### src/rtl/switch_debounce4_if.sv
// Switch-side bundle: raw levels in, debounced levels and status out.
interface switch_debounce4_if;
  logic [3:0] SW_raw;
  logic [3:0] SW_clean;
  logic       changed;
  logic       settling;
  logic [7:0] change_count;

  modport master (output SW_raw, input SW_clean, changed, settling, change_count);
  modport slave  (input SW_raw, output SW_clean, changed, settling, change_count);
endinterface

### src/rtl/switch_debounce4.sv
// Two-flop synchronizer plus word-wide debounce FSM for four slide switches.
// SW_clean only moves after STABLE_CYCLES identical synchronized samples.
module switch_debounce4 #(
  parameter int STABLE_CYCLES = 4
) (
  input  logic              clk,
  input  logic              reset_n,
  switch_debounce4_if.slave sw
);
  localparam int          NUM_SW = 4;
  localparam logic [15:0] LAST   = 16'(STABLE_CYCLES - 1);

  typedef enum logic {IDLE, SETTLE} state_t;

  state_t              state_q, state_d;
  logic [NUM_SW-1:0]   sync1, sync2, cand, clean;
  logic [15:0]         cnt;
  logic [7:0]          count;
  logic                changed_q;
  logic                load, commit, clr, inc;

  always_ff @(posedge clk or negedge reset_n) begin
    if (!reset_n) begin
      sync1 <= '0;
      sync2 <= '0;
    end else begin
      sync1 <= sw.SW_raw;
      sync2 <= sync1;
    end
  end

  always_ff @(posedge clk or negedge reset_n) begin
    if (!reset_n) state_q <= IDLE;
    else          state_q <= state_d;
  end

  // The whole 4-bit word is one candidate, so a partial mix never commits.
  always_comb begin
    state_d = state_q;
    load    = 1'b0;
    commit  = 1'b0;
    clr     = 1'b0;
    inc     = 1'b0;
    case (state_q)
      IDLE: begin
        if (sync2 != clean) begin
          load    = 1'b1;
          state_d = SETTLE;
        end
      end
      SETTLE: begin
        if (sync2 == clean) begin
          clr     = 1'b1;
          state_d = IDLE;
        end else if (sync2 != cand) begin
          load = 1'b1;
        end else if (cnt == LAST) begin
          commit  = 1'b1;
          clr     = 1'b1;
          state_d = IDLE;
        end else begin
          inc = 1'b1;
        end
      end
      default: state_d = IDLE;
    endcase
  end

  always_ff @(posedge clk or negedge reset_n) begin
    if (!reset_n) begin
      cand      <= '0;
      cnt       <= '0;
      clean     <= '0;
      count     <= '0;
      changed_q <= 1'b0;
    end else begin
      if (load) begin
        cand <= sync2;
        cnt  <= 16'd1;
      end else if (clr) begin
        cnt <= '0;
      end else if (inc) begin
        cnt <= cnt + 16'd1;
      end
      if (commit) begin
        clean <= cand;
        count <= count + 8'd1;
      end
      changed_q <= commit;
    end
  end

  always_comb begin
    sw.SW_clean     = clean;
    sw.changed      = changed_q;
    sw.settling     = (state_q == SETTLE);
    sw.change_count = count;
  end
endmodule
### src/flat_wrapper.sv
// flat-port wrapper written by rule: the top's interface ports become plain ports
module switch_debounce4_flat 
#(
  parameter int STABLE_CYCLES = 4
)
  (clk, reset_n, sw_SW_raw, sw_SW_clean, sw_changed, sw_settling, sw_change_count);
  switch_debounce4_if sw_i ();
  input  logic clk;
  input  logic reset_n;
  input wire logic [$bits(sw_i.SW_raw)-1:0] sw_SW_raw;
  output wire logic [$bits(sw_i.SW_clean)-1:0] sw_SW_clean;
  output wire logic [$bits(sw_i.changed)-1:0] sw_changed;
  output wire logic [$bits(sw_i.settling)-1:0] sw_settling;
  output wire logic [$bits(sw_i.change_count)-1:0] sw_change_count;
  assign sw_i.SW_raw = sw_SW_raw;
  assign sw_SW_clean = sw_i.SW_clean;
  assign sw_changed = sw_i.changed;
  assign sw_settling = sw_i.settling;
  assign sw_change_count = sw_i.change_count;
  switch_debounce4 #(.STABLE_CYCLES(STABLE_CYCLES)) u_core (.clk(clk), .reset_n(reset_n), .sw(sw_i));
endmodule
### config.mk
export PLATFORM = ihp-sg13g2
export DESIGN_NAME = switch_debounce4_flat
export DESIGN_NICKNAME = d
export VERILOG_FILES = /design/src/rtl/switch_debounce4_if.sv /design/src/rtl/switch_debounce4.sv /design/src/flat_wrapper.sv
export SDC_FILE = /design/constraint.sdc
export NUM_CORES = 1
export LEC_CHECK = 0
export ABC_AREA = 1
export BUFFER_PORTS_ARGS = -buffer_cell sg13g2_buf_4
export CORE_MARGIN = 22
export CORE_UTILIZATION = 55
export DETAILED_ROUTE_END_ITERATION = 16
export GPL_ROUTABILITY_DRIVEN = 0
export PLACE_DENSITY = 0.85
export SYNTH_ARGS = -nofsm -noshare
export SYNTH_HDL_FRONTEND = slang
export SYNTH_SLANG_ARGS = --single-unit
### constraint.sdc
create_clock -name clk -period 1.55 [get_ports clk]
set_clock_uncertainty 0.1 [all_clocks]
set_input_delay 0.31 -clock clk [delete_from_list [all_inputs] [get_ports clk]]
set_output_delay 0.31 -clock clk [all_outputs]
set_load 0.05 [all_outputs]
==> Word-level counts from Yosys, hierarchy flattened <==
Index checks and enable logic that the tools add are counted.
{ "totals": {"romBits": 0, "mem_bits_rw": 0, "inputBits": 6, "word_cells": 36, "memories": 0, "latchBits": 0, "reg_bits": 42, "out_inout_bits": 14} }
{ "classes": {"mux": 20, "shifts": 0, "order_cmp": 0, "n_eq_ne": 4, "addsub": 2, "n_reduce_logical": 1, "n_bitwise": 1, "n_mul": 0, "n_div": 0} }
{ "ops": {"columns": ["op", "count"], "rows": [
  ["two-way mux 16 bit", 3],
  ["adder 16 x 1 -> 16 bit (second input constant)", 1],
  ["equality test 16 x 2 -> 1 bit (second input constant)", 1],
  ["two-way mux 1 bit", 15],
  ["adder 8 x 1 -> 8 bit (second input constant)", 1],
  ["!= test 4 bit", 2],
  ["equality test 4 bit", 1],
  ["case mux 1 bit (2 select lines)", 2],
  ["nonzero test 3 bit", 1],
  ["inverter 1 bit", 1]
]} }

==> Depth between registers and ports, before layout <==
Gate-level depths: netlist (run 1).
{ "depth": {"depth_word": 8, "mapped_depth": 10, "ltp_nobuf": 10} }

==> Worst setup path after synthesis (run 1) <==
No wires, ideal clock.
{ "synth_path": {"kind": "reg2reg", "from": "register u_core.clean[1] (netlist: u_core.sw.SW_clean[1])", "to": "register u_core.cnt[9]", "synth_period_minus_slack_ns": 1.322, "arrival_ns": 1.096, "setup_slack_ns": 0.228, "setup_time_ns": 0.126, "required_time_ns": 1.324, "path_stages_with_launch": 10, "cell_sequence": "dfrbpq_1 > xnor2_1 > nand2_1 > nor2_2 > inv_2 > nor2_2 > nor2_1 > and2_1 > nor2_1 > nor3_1"} }
{ "synth_via": {"elab_chain_len": 5} }
{ "synth_lines": {"columns": ["item", "line_no", "source"], "rows": [
  ["start: declaration", "switch_debounce4.sv:16", "logic [NUM_SW-1:0] sync1, sync2, cand, clean;"],
  ["start signal: assignment", "switch_debounce4.sv:86", "clean <= cand;"],
  ["equality test 4 bit", "switch_debounce4.sv:52", "if (sync2 == clean) begin"],
  ["two-way mux 1 bit", "switch_debounce4.sv:52", null],
  ["two-way mux 1 bit", "switch_debounce4.sv:44", "case (state_q)"],
  ["two-way mux 16 bit", "switch_debounce4.sv:80", "end else if (clr) begin"],
  ["two-way mux 16 bit", "switch_debounce4.sv:77", "if (load) begin"],
  ["end signal: assignment", "switch_debounce4.sv:83", "cnt <= cnt + 16'd1;"],
  ["end: declaration", "switch_debounce4.sv:17", "logic [15:0] cnt;"]
]} }
Several ways; a longest one is shown, not always the timed one.
A chain may end at the register's enable or synchronous reset.

==> Worst setup path after layout (run 1) <==
{ "layout_path": {"from": "register u_core.sync2[2]", "to": "register u_core.cnt[8]"} }
{ "layout_via": {"elab_chain_len": 6} }
{ "layout_lines": {"columns": ["item", "line_no", "source"], "rows": [
  ["start: declaration", "switch_debounce4.sv:16", null],
  ["start signal: assignment", "switch_debounce4.sv:28", "sync2 <= sync1;"],
  ["!= test 4 bit", "switch_debounce4.sv:55", "end else if (sync2 != cand) begin"],
  ["two-way mux 1 bit", "switch_debounce4.sv:55", null],
  ["two-way mux 1 bit", "switch_debounce4.sv:52", null],
  ["two-way mux 1 bit", "switch_debounce4.sv:44", null],
  ["two-way mux 16 bit", "switch_debounce4.sv:80", null],
  ["two-way mux 16 bit", "switch_debounce4.sv:77", null]
]} }
Several ways; a longest one is shown, not always the timed one.

==> summary.txt, run 1 <==
CTS
  – Clk pin slew, worst setup/hold paths: around 0.04 ns
  – Num CTS Buffers: 9
  – TritonCTS Sinks: 42
  – Worst-skew pair later-pin latency: around 0.22 ns
  – TritonCTS clock tree: done
  – Post_cts resized: 0
  – Clock H-tree levels: 3
  – Buffer levels on the longest clock path: 2
  – Library cell used as clock root buffer: sg13g2_buf_4

Critical path
  – Start-to-end type of the worst setup path: flop to flop
  – Worst Path Required: between 1.5 and 2 ns
  – Endpoint type of the worst setup path: flop
  – Highest net fanout along the worst path: 7
  – Worst Setup Start Kind: flop
  – Critical path arrival: roughly 1.3 ns

Logic synthesis
  – Synthesized net count: about 220
  – Top post-synthesis cells by area: sg13g2_dfrbpq_1 57%, sg13g2_nand2_1 7.5%, sg13g2_xnor2_1 5.7%, sg13g2_nor2_1 4.7%, sg13g2_o21ai_1 4.3%
  – Area of the mapped netlist: between 0.003 and 0.004 sq mm
  – Distinct cell type count of the synthesized netlist: 24
  – Synthesized-area fraction occupied by xor and xnor cells: 0.0688
  – Fraction of post-synthesis cell area in the top cell type by area: 0.574
  – Number of warnings reported in the yosys synthesis log: 1
  – Fraction of the mapped netlist area in compound gates: 0.0506
  – Simple-gate share of the synthesized area: 0.250
  – Share of synthesized area occupied by flip-flops and latches: 0.574
  – Dominant combinational cell family by area after synthesis: simple AND/OR/NAND/NOR gates
  – Proportion of synthesized area in mux cells: 0.0101
  – Mapped Cells: between 200 and 250
  – Cell type with the largest total area after synthesis: sg13g2_dfrbpq_1
  – Flops & latches, synth: 42
  – Mean Syn Cell Area: around 17 sq um

Power and ir drop
  – Net Switching: 513 uW
  – VDD IR max: 0.00391 V
  – Sw Share: 0.209
  – Static leakage: between 0.15 and 0.2 uW
  – Internal Power: 1950 uW
  – Part of the power in the clock network: 0.190
  – Power per unit of standard cell area: roughly 600 mW/mm^2
  – Relative contribution of sequential cells to total power: 0.671
  – Power share of the combinational group: 0.140

Floorplanning
  – I/O pins: 20
  – Initial Utilization: 0.560
  – Number of well taps: 0
  – Standard-cell rows: 21
  – Total Die Area: 0.0156 sq mm
  – Die span in x: roughly 120 um
  – Die boundary height: around 120 um
  – Std-Cell Core Area: approximately 0.0064 sq mm

Finish
  – Relative area change from synthesis to final layout: 14.2%
  – Share of final-layout standard cells stronger than drive strength 1: 0.168
  – Antenna Diode Count: 0
  – Total number of nets in the final design: 258
  – Final-layout fill cell count: 322

Global route
  – Total congestion overflow after global routing: 0
  – Wire length of the first global-routing pass: 8.76 mm
  – Pin count of the biggest net entering global routing: 9
  – Number of antenna violations at the first check in global routing: 0
  – Via count of the first global-routing pass: 1486
  – Tot GR Track Use: 0.0513

STA
  – Pins over their fanout limit: 0
  – Final max-slew violation count: 0
  – Highest attainable clock frequency: between 700 and 800 MHz
  – Final TNS setup: 0 ns
  – Final critical path time including I/O delays and setup: 1.35 ns
  – Setup repair after global routing missed its margin: no
  – Number of endpoints with negative hold slack in the final report: 0
  – Pin slew with the least headroom to its limit: 0.227 ns
  – Hold slack final: a little over 0.07 ns
  – Total of endpoints with negative setup slack in the final report: 0
  – Final worst path period share: 0.871
  – Worst-case headroom to the max-slew limit: 0.910

Job
  – Max-cap check violation count: 0

Drt
  – Average routed wire per standard cell: 20.6 um
  – Vias per cell: about 5.7
  – DRC violation count after routing: 0
  – DR pass1 iterations: 4
  – Routed length on Metal3: ~2.2 mm
  – 1st-iter DRT viols: 74
  – DRT Wirelength: around 5.3 mm
  – Wire length the detailed router placed on Metal2: ~3 mm
  – ANT nets after route: 0
  – Highest routed metal layer: Metal4
  – Vias after detailed routing: roughly 1500
  – Metal4 routed WL: around 120 um

Placement
  – PortBufs: 19
  – Placed wire-length estimate: 4.07 mm

Worst hold path
  – Class of the most critical hold timing path: input port to flop

Status
  – Status: completed
## area by class of cell
type	instances	area (sq um)	area share
inverter	23	134	0.0328
sequential	42	2060	0.502
clock inverter	6	32.7	0.00797
multi-input combinational	144	1360	0.333
clock buffer	9	131	0.0319
timing repair buffer	32	379	0.0926
## what timing repair did
| action | 4_1_cts | 5_1_grt |
|---|---|---|
| endpoints found under the setup margin | 0 | 6 |
| setup buffers | 0 | 2 |
| hold buffers | 0 | 0 |
## sequential cells by signal (all words and copies together), names as in the netlist
name,flops
u_core.sw.change_count,8
u_core.sw.settling,1
u_core.sw.SW_clean,4
u_core.sw.changed,1
u_core.cand,4
u_core.sync2,4
u_core.cnt,16
u_core.sync1,4
## per-layer routing
metal   up-vias  GRT usage
Metal3       21     0.0785
Metal1      805          -
Metal2      639      0.133
Metal5        -          0
Metal4        0          0
## worst paths after layout
path,start,slack [ns],cells after the start,endpoint
min in group asynchronous,reset_n,0.17,1,u_core.cnt[10]
min,sw_SW_raw[0],0.07,1,u_core.sync1[0]
max,u_core.sync2[2],0.20,8,u_core.cnt[8]
min reg2reg,u_core.sync1[3],0.10,0,u_core.sync2[3]
max reg2reg,u_core.sync2[2],0.20,8,u_core.cnt[8]
max in group asynchronous,reset_n,0.73,3,u_core.sw.SW_clean[1]
## stage by stage
stage | instance area [sq um] | power (uW) | worst slack [ns] | util | std cells
floorplan | 3590 | 1890 | 0.228 | - | 212
global placement | 3910 | 2000 | 0.135 | 0.611 | 239
detailed placement | 3910 | 2010 | 0.0614 | 0.611 | 239
CTS | 4080 | 2470 | 0.0376 | 0.637 | 254
global route | 4100 | 2550 | 0.0894 | 0.640 | 256
finish | 4100 | 2460 | 0.200 | 0.640 | 256
## worst max-delay path: stages, from the launching register on
cell and delay [ns]:
sg13g2_dfrbpq_1 0.22, sg13g2_xnor2_1 0.13, sg13g2_nand2_2 0.08, sg13g2_nor3_2 0.13
sg13g2_nor2_2 0.11, sg13g2_inv_2 0.04, sg13g2_nand3_1 0.14, sg13g2_buf_1 0.16
sg13g2_nor3_1 0.11
## power by group through the flow
stage / sequential [uW] / combinational (uW) / clock [uW]
floorplan: 1720 / 171 / 0
detailed placement: 1670 / 345 / 0
finish: 1650 / 343 / 466
global route: 1660 / 375 / 518
global placement: 1670 / 338 / 0
CTS: 1650 / 346 / 477
## synth_stat cells
cell and count:
sg13g2_dfrbpq_1 42, sg13g2_nand2_1 37, sg13g2_nor2_1 23, sg13g2_inv_1 20
sg13g2_o21ai_1 17, sg13g2_xnor2_1 14, sg13g2_nand3_1 11, sg13g2_nor3_1 11
sg13g2_nor2_2 4, sg13g2_nor2b_1 4, sg13g2_a21oi_1 3, sg13g2_nand2b_1 3
sg13g2_nand4_1 3, sg13g2_nor3_2 3, sg13g2_xor2_1 3, sg13g2_buf_2 2
sg13g2_inv_2 2, sg13g2_mux2_1 2, sg13g2_nand2_2 2, sg13g2_nor4_1 2
sg13g2_and2_1 1, sg13g2_buf_4 1, sg13g2_inv_4 1, sg13g2_nor4_2 1
## cell families after synthesis
| family | Yosys count |
|---|---|
| AOI/OAI and AO/OA | 20 |
| xor gates and xnor gates | 17 |
| buffers and inverters | 26 |
| DFF | 42 |
| muxes | 2 |
| and+or+nand+nor | 105 |
## placed cells by master, fill, tap and decap left out
cell,count
sg13g2_xor2_1,3
sg13g2_buf_1,11
sg13g2_nor3_1,11
sg13g2_and2_1,1
sg13g2_nand2_2,2
sg13g2_nor3_2,3
sg13g2_inv_2,2
sg13g2_dfrbpq_1,42
sg13g2_nor2_1,23
sg13g2_nor4_2,1
sg13g2_a21oi_1,3
sg13g2_nand3_1,11
sg13g2_nand2b_1,3
sg13g2_buf_4,29
sg13g2_nand2_1,37
sg13g2_inv_1,26
sg13g2_nor2_2,4
sg13g2_mux2_1,2
sg13g2_nor4_1,2
sg13g2_o21ai_1,17
sg13g2_xnor2_1,14
sg13g2_nand4_1,3
sg13g2_inv_4,1
sg13g2_buf_2,1
sg13g2_nor2b_1,4
Power figures use the tool's default switching activity.
==> inputs of run 2 (changes only) <==
CORE_UTILIZATION = 58   (was 55)
PLACE_DENSITY = 0.89   (was 0.85)
==> run 2 against run 1 <==
  * Critical endpoint is now u_core.sw.change_count[6]
  * Non-clock buffer count down 1
  * Largest cell class unchanged
  * Combinational power hardly changed
  * Utilization grew 5.0 points
  * Final cell count shrank 0.39%
  * Largest power group unchanged
  * Die area fell by 3.4%
  * Global-route usage is essentially flat
==> summary.txt, run 2 (synthesized netlist as in run 1, its figures left out) <==
STA
  – Final max-slew violation count: 0
  – Highest attainable clock frequency: 703 MHz
  – Setup repair after global routing missed its margin: no
  – Pins over their fanout limit: 0
  – Total of endpoints with negative setup slack in the final report: 0
  – Number of endpoints with negative hold slack in the final report: 0
  – Final worst path period share: 0.918
  – Final TNS setup: 0 ns
  – Worst-case headroom to the max-slew limit: 0.879
  – Pin slew with the least headroom to its limit: between 0.3 and 0.4 ns
  – Final critical path time including I/O delays and setup: 1.42 ns

Global route
  – Tot GR Track Use: 0.0510
  – Global routing usage on Metal4: 0
  – Wire length of the first global-routing pass: between 8 and 9 mm
  – Busiest grt layer: Metal2
  – Number of antenna violations at the first check in global routing: 0
  – Total congestion overflow after global routing: 0
  – Metal3 usage in global routing: 0.0778
  – Metal2 usage: 0.133
  – Via count of the first global-routing pass: 1480
  – Pin count of the biggest net entering global routing: 9

Finish
  – Antenna Diode Count: 0
  – Total area of multi-input combinational cells: between 0.001 and 0.0015 sq mm
  – Register containing the most flip-flops in the final layout: u_core.cnt
  – Number of flip-flops in the largest register: 16
  – Sequential cell area in the final layout: between 0.002 and 0.0025 sq mm
  – Relative area change from synthesis to final layout: 13.8%
  – Final-layout fill cell count: between 200 and 300
  – Post-route insts no fill: roughly 260
  – Share of final-layout standard cells stronger than drive strength 1: 0.165
  – Final standard cell area without fillers: 0.00408 sq mm
  – Commonest non-fill, non-tap cell in the layout: sg13g2_dfrbpq_1
  – Most frequent cells in the layout: 42 x sg13g2_dfrbpq_1, 37 x sg13g2_nand2_1, 28 x sg13g2_buf_4, 26 x sg13g2_inv_1, 23 x sg13g2_nor2_1
  – Total number of nets in the final design: roughly 260

Critical path
  – Crit. Startpoint: u_core.cnt[0]
  – Critical path arrival: around 1.4 ns
  – Worst Setup Start Kind: flop
  – Kind of cell adding the most delay to the critical path: simple AND/OR/NAND/NOR gates
  – Critical R2R Launch: u_core.cnt[0]
  – Slowest CP cell: sg13g2_nand4_1
  – Highest net fanout along the worst path: 8
  – Cell breakdown of the critical path: nand2_1 -> nor3_1 -> nand2_1 -> nor2_1 -> nand4_1 -> buf_1 -> o21ai_1
  – Worst Path Required: 1.54 ns
  – Largest stage delay on the critical path: around 0.27 ns
  – Endpoint type of the worst setup path: flop
  – Dominant cell type by count on the critical path: sg13g2_nand2_1
  – CP Buf/Inv Count: 1
  – Start-to-end type of the worst setup path: flop to flop

Power and ir drop
  – VDD IR max: roughly 0.0089 V
  – Static leakage: between 0.1 and 0.15 uW
  – Overall power: about 2500 uW
  – Power per unit of standard cell area: approximately 600 mW/mm^2

CTS
  – Clk pin slew, worst setup/hold paths: ~0.050 ns
  – Clock H-tree levels: 3
  – Worst-skew pair later-pin latency: roughly 0.22 ns
  – Number of buffers added for setup after CTS: 0
  – TritonCTS clock tree: done
  – TritonCTS Sinks: 42
  – Post_cts resized: 0
  – Buffer levels on the longest clock path: 2
  – Library cell used as clock root buffer: sg13g2_buf_4
  – Num CTS Buffers: 9
  – Cts-stage hold buffer count: 0

Drt
  – 1st-iter DRT viols: 70
  – ANT nets after route: 0
  – DRC violation count after routing: 0
  – Average routed wire per standard cell: around 20 um
  – DR pass1 iterations: 4
  – Vias per cell: ~5.6
  – DRT Wirelength: about 5.1 mm
  – Vias after detailed routing: between 1000 and 1500

Placement
  – Placed wire-length estimate: 4.11 mm
  – Number of placed instances with taps included: 240
  – PortBufs: 19
  – Dpl cell area: 0.00392 sq mm

Floorplanning
  – Number of well taps: 0
  – Std-Cell Core Area: 0.00591 sq mm
  – I/O pins: 20
  – Standard-cell rows: 20
  – Die span in x: roughly 120 um
  – Initial Utilization: 0.606
  – Die boundary height: 123 um
  – Total Die Area: 0.0150 sq mm

Status
  – Status: completed

Worst hold path
  – Class of the most critical hold timing path: input port to flop
  – Startpoint of the tightest hold check path: sw_SW_raw[1]

Job
  – Max-cap check violation count: 0
[run 2: routing by layer]
layer	vias up	wire, um
Metal5	-	0
Metal3	17	2220
Metal1	799	-
Metal4	0	118
Metal2	615	2780
[run 2: layout make-up]
cell class | instances | share of cell area
sequential | 42 | 0.504
multi-input combinational | 144 | 0.334
timing repair buffer | 31 | 0.0893
inverter | 23 | 0.0329
clock buffer | 9 | 0.0320
clock inverter | 6 | 0.00800
[run 2: path summary, 6_finish.rpt]
check                      cells past startpoint                   endpoint  slack, ns
min reg2reg                                    0            u_core.sync2[3]       0.10
max reg2reg                                    7  u_core.sw.change_count[6]       0.13
max                                            7  u_core.sw.change_count[6]       0.13
max in group asynchronous                      3  u_core.sw.change_count[6]       0.79
min                                            1            u_core.sync1[1]       0.08
min in group asynchronous                      1              u_core.cnt[9]       0.18
[run 2: power by group]
group	switching, uW	internal, uW
sequential	64.2	1590
combinational	208	134
clock	237	225
total	509	1950
[run 2: through the flow]
step                       util  worst slack [ns]  hold slack, ns
after floorplan               -             0.228          0.0836
after global placement    0.663             0.203          0.0843
after detailed placement  0.663             0.119          0.0845
after CTS                 0.690             0.119          0.0667
after global routing      0.690           0.00489          0.0437
final                     0.690             0.127          0.0784
==> inputs of run 3 (changes only) <==
clock period = 1.4 ns   (was 1.55 ns; I/O delays follow)
==> run 3 against run 2 <==
  * Die area unchanged
  * Critical path depth rose by 1
  * Utilization increased by 2.3 points
  * Register-to-register slack worse by 0.06 ns
  * Combinational power up 26%
  * Via count is 7.3% higher
  * Power up 13%
  * Critical endpoint unchanged
==> summary.txt, run 3 (synthesized netlist as in run 1, its figures left out) <==
CTS
  – TritonCTS Sinks: 42
  – TritonCTS clock tree: done
  – Cts-stage hold buffer count: 0
  – Buffer levels on the longest clock path: 2
  – Num CTS Buffers: 9
  – Library cell used as clock root buffer: sg13g2_buf_4
  – Worst-skew pair later-pin latency: roughly 0.23 ns
  – Clock H-tree levels: 3
  – Clk pin slew, worst setup/hold paths: ~0.050 ns

Critical path
  – Worst Path Required: ~1.4 ns
  – Slowest CP cell: sg13g2_dfrbpq_2
  – Start-to-end type of the worst setup path: flop to flop
  – Kind of cell adding the most delay to the critical path: simple AND/OR/NAND/NOR gates
  – Endpoint type of the worst setup path: flop
  – Highest net fanout along the worst path: 6
  – CP Buf/Inv Count: 2
  – Worst Setup Start Kind: flop
  – Cell breakdown of the critical path: buf_1 -> nand2_1 -> nor3_1 -> nand2_1 -> nor2_1 -> nand4_1 -> buf_1 -> o21ai_1
  – Largest stage delay on the critical path: 0.21 ns
  – Critical path arrival: 1.32 ns
  – Crit. Startpoint: u_core.cnt[0]
  – Critical R2R Launch: u_core.cnt[0]

Drt
  – DR pass1 iterations: 4
  – DRT Wirelength: 5.45 mm
  – 1st-iter DRT viols: 53
  – ANT nets after route: 0
  – Vias per cell: 5.73
  – Vias after detailed routing: approximately 1500
  – DRC violation count after routing: 0
  – Average routed wire per standard cell: ~20 um

Power and ir drop
  – Power per unit of standard cell area: about 660 mW/mm^2
  – Power share of the combinational group: 0.155
  – Static leakage: between 0.1 and 0.15 uW
  – VDD IR max: 0.00605 V
  – Part of the power in the clock network: 0.186
  – Net Switching: between 500 and 600 uW
  – Internal Power: around 2200 uW
  – Sw Share: 0.210
  – Relative contribution of sequential cells to total power: 0.659

Worst hold path
  – Startpoint of the tightest hold check path: sw_SW_raw[3]
  – Class of the most critical hold timing path: input port to flop

Floorplanning
  – Std-Cell Core Area: around 0.006 sq mm
  – I/O pins: 20
  – Die span in x: approximately 120 um
  – Total Die Area: 0.0150 sq mm
  – Initial Utilization: 0.606
  – Standard-cell rows: 20
  – Die boundary height: ~120 um
  – Number of well taps: 0

STA
  – Final TNS setup: 0 ns
  – Setup repair after global routing missed its margin: yes
  – Final worst path period share: 0.950
  – Pin slew with the least headroom to its limit: 0.237 ns
  – Number of endpoints with negative hold slack in the final report: 0
  – Highest attainable clock frequency: ~750 MHz
  – Worst-case headroom to the max-slew limit: 0.906
  – Final critical path time including I/O delays and setup: 1.33 ns
  – Pins over their fanout limit: 0
  – Final max-slew violation count: 0
  – Total of endpoints with negative setup slack in the final report: 0

Global route
  – Tot GR Track Use: 0.0525
  – Via count of the first global-routing pass: between 1500 and 2000
  – Pin count of the biggest net entering global routing: 9
  – Number of antenna violations at the first check in global routing: 0
  – Total congestion overflow after global routing: 0
  – Wire length of the first global-routing pass: 8.84 mm

Finish
  – Commonest non-fill, non-tap cell in the layout: sg13g2_dfrbpq_1
  – Number of flip-flops in the largest register: 16
  – Total number of nets in the final design: 270
  – Register containing the most flip-flops in the final layout: u_core.cnt
  – Most frequent cells in the layout: 38 x sg13g2_dfrbpq_1, 36 x sg13g2_nand2_1, 29 x sg13g2_buf_4, 26 x sg13g2_inv_1, 22 x sg13g2_nor2_1
  – Total area of multi-input combinational cells: ~0.0014 sq mm
  – Final-layout fill cell count: between 200 and 300
  – Post-route insts no fill: ~270
  – Share of final-layout standard cells stronger than drive strength 1: 0.201
  – Antenna Diode Count: 0
  – Sequential cell area in the final layout: 0.00206 sq mm
  – Relative area change from synthesis to final layout: 17.6%

Placement
  – PortBufs: 19
  – Placed wire-length estimate: just over 4 mm
  – Number of placed instances with taps included: 242

Job
  – Max-cap check violation count: 0

Status
  – Status: completed
[run 3: changes by cell type in the layout (fill, tap and decap cells not counted), sizes merged]
cell and delta:
buf +13
[run 3: final timing paths]
check | cells past startpoint | end | slack, ns
max | 8 | u_core.sw.change_count[6] | 0.07
min | 1 | u_core.sync1[3] | 0.04
max reg2reg | 8 | u_core.sw.change_count[6] | 0.07
min reg2reg | 0 | u_core.sync2[0] | 0.10
max in group asynchronous | 3 | u_core.sw.change_count[1] | 0.71
min in group asynchronous | 1 | u_core.cnt[6] | 0.13
[run 3: final cells by class]
type                    count  area share
multi-input cells         144       0.327
flip-flops and latches     42       0.490
inverters                  23      0.0318
clock buffers               9      0.0310
clock inverters             6     0.00775
repair buffers             44       0.112
[run 3: worst register-to-register path, stage by stage, from the launching register on]
cell and delay, ns:
sg13g2_dfrbpq_2 0.21, sg13g2_buf_1 0.08, sg13g2_nand2_1 0.09, sg13g2_nor3_1 0.10
sg13g2_nand2_1 0.08, sg13g2_nor2_1 0.07, sg13g2_nand4_1 0.18, sg13g2_buf_1 0.17
sg13g2_o21ai_1 0.12
[run 3: metal layers]
layer / track usage / wire (um) / up-vias
Metal5: 0 / 0 / -
Metal4: 0 / 226 / 0
Metal3: 0.0863 / 2410 / 40
Metal2: 0.129 / 2810 / 664
Metal1: - / - / 831
[run 3: metrics by stage]
step	setup WS, ns	hold WS [ns]	cell area, sq um	util	power [uW]
after floorplan	0.0781	0.0836	3590	-	2090
after global placement	0.0186	0.0843	3940	0.666	2220
after detailed placement	-0.00175	0.0842	3940	0.666	2230
after CTS	0.0496	0.0314	4110	0.695	2750
after global routing	-0.0181	0.00982	4220	0.713	2870
final	0.0697	0.0422	4220	0.713	2770
[run 3: power by group through the flow]
stage               clock network (uW)  logic (uW)  registers [uW]
global route                       571         464            1830
CTS                                529         396            1820
global placement                     0         385            1840
finish                             514         428            1820
detailed placement                   0         389            1840
floorplan                            0         189            1900
[run 3: repair_timing]
action | CTS | global route
endpoints found under the setup margin | 2 | 9
cloned | 0 | 0
setup buffers | 1 | 10
pin swaps | 1 | 6
resized for setup | 1 | 8
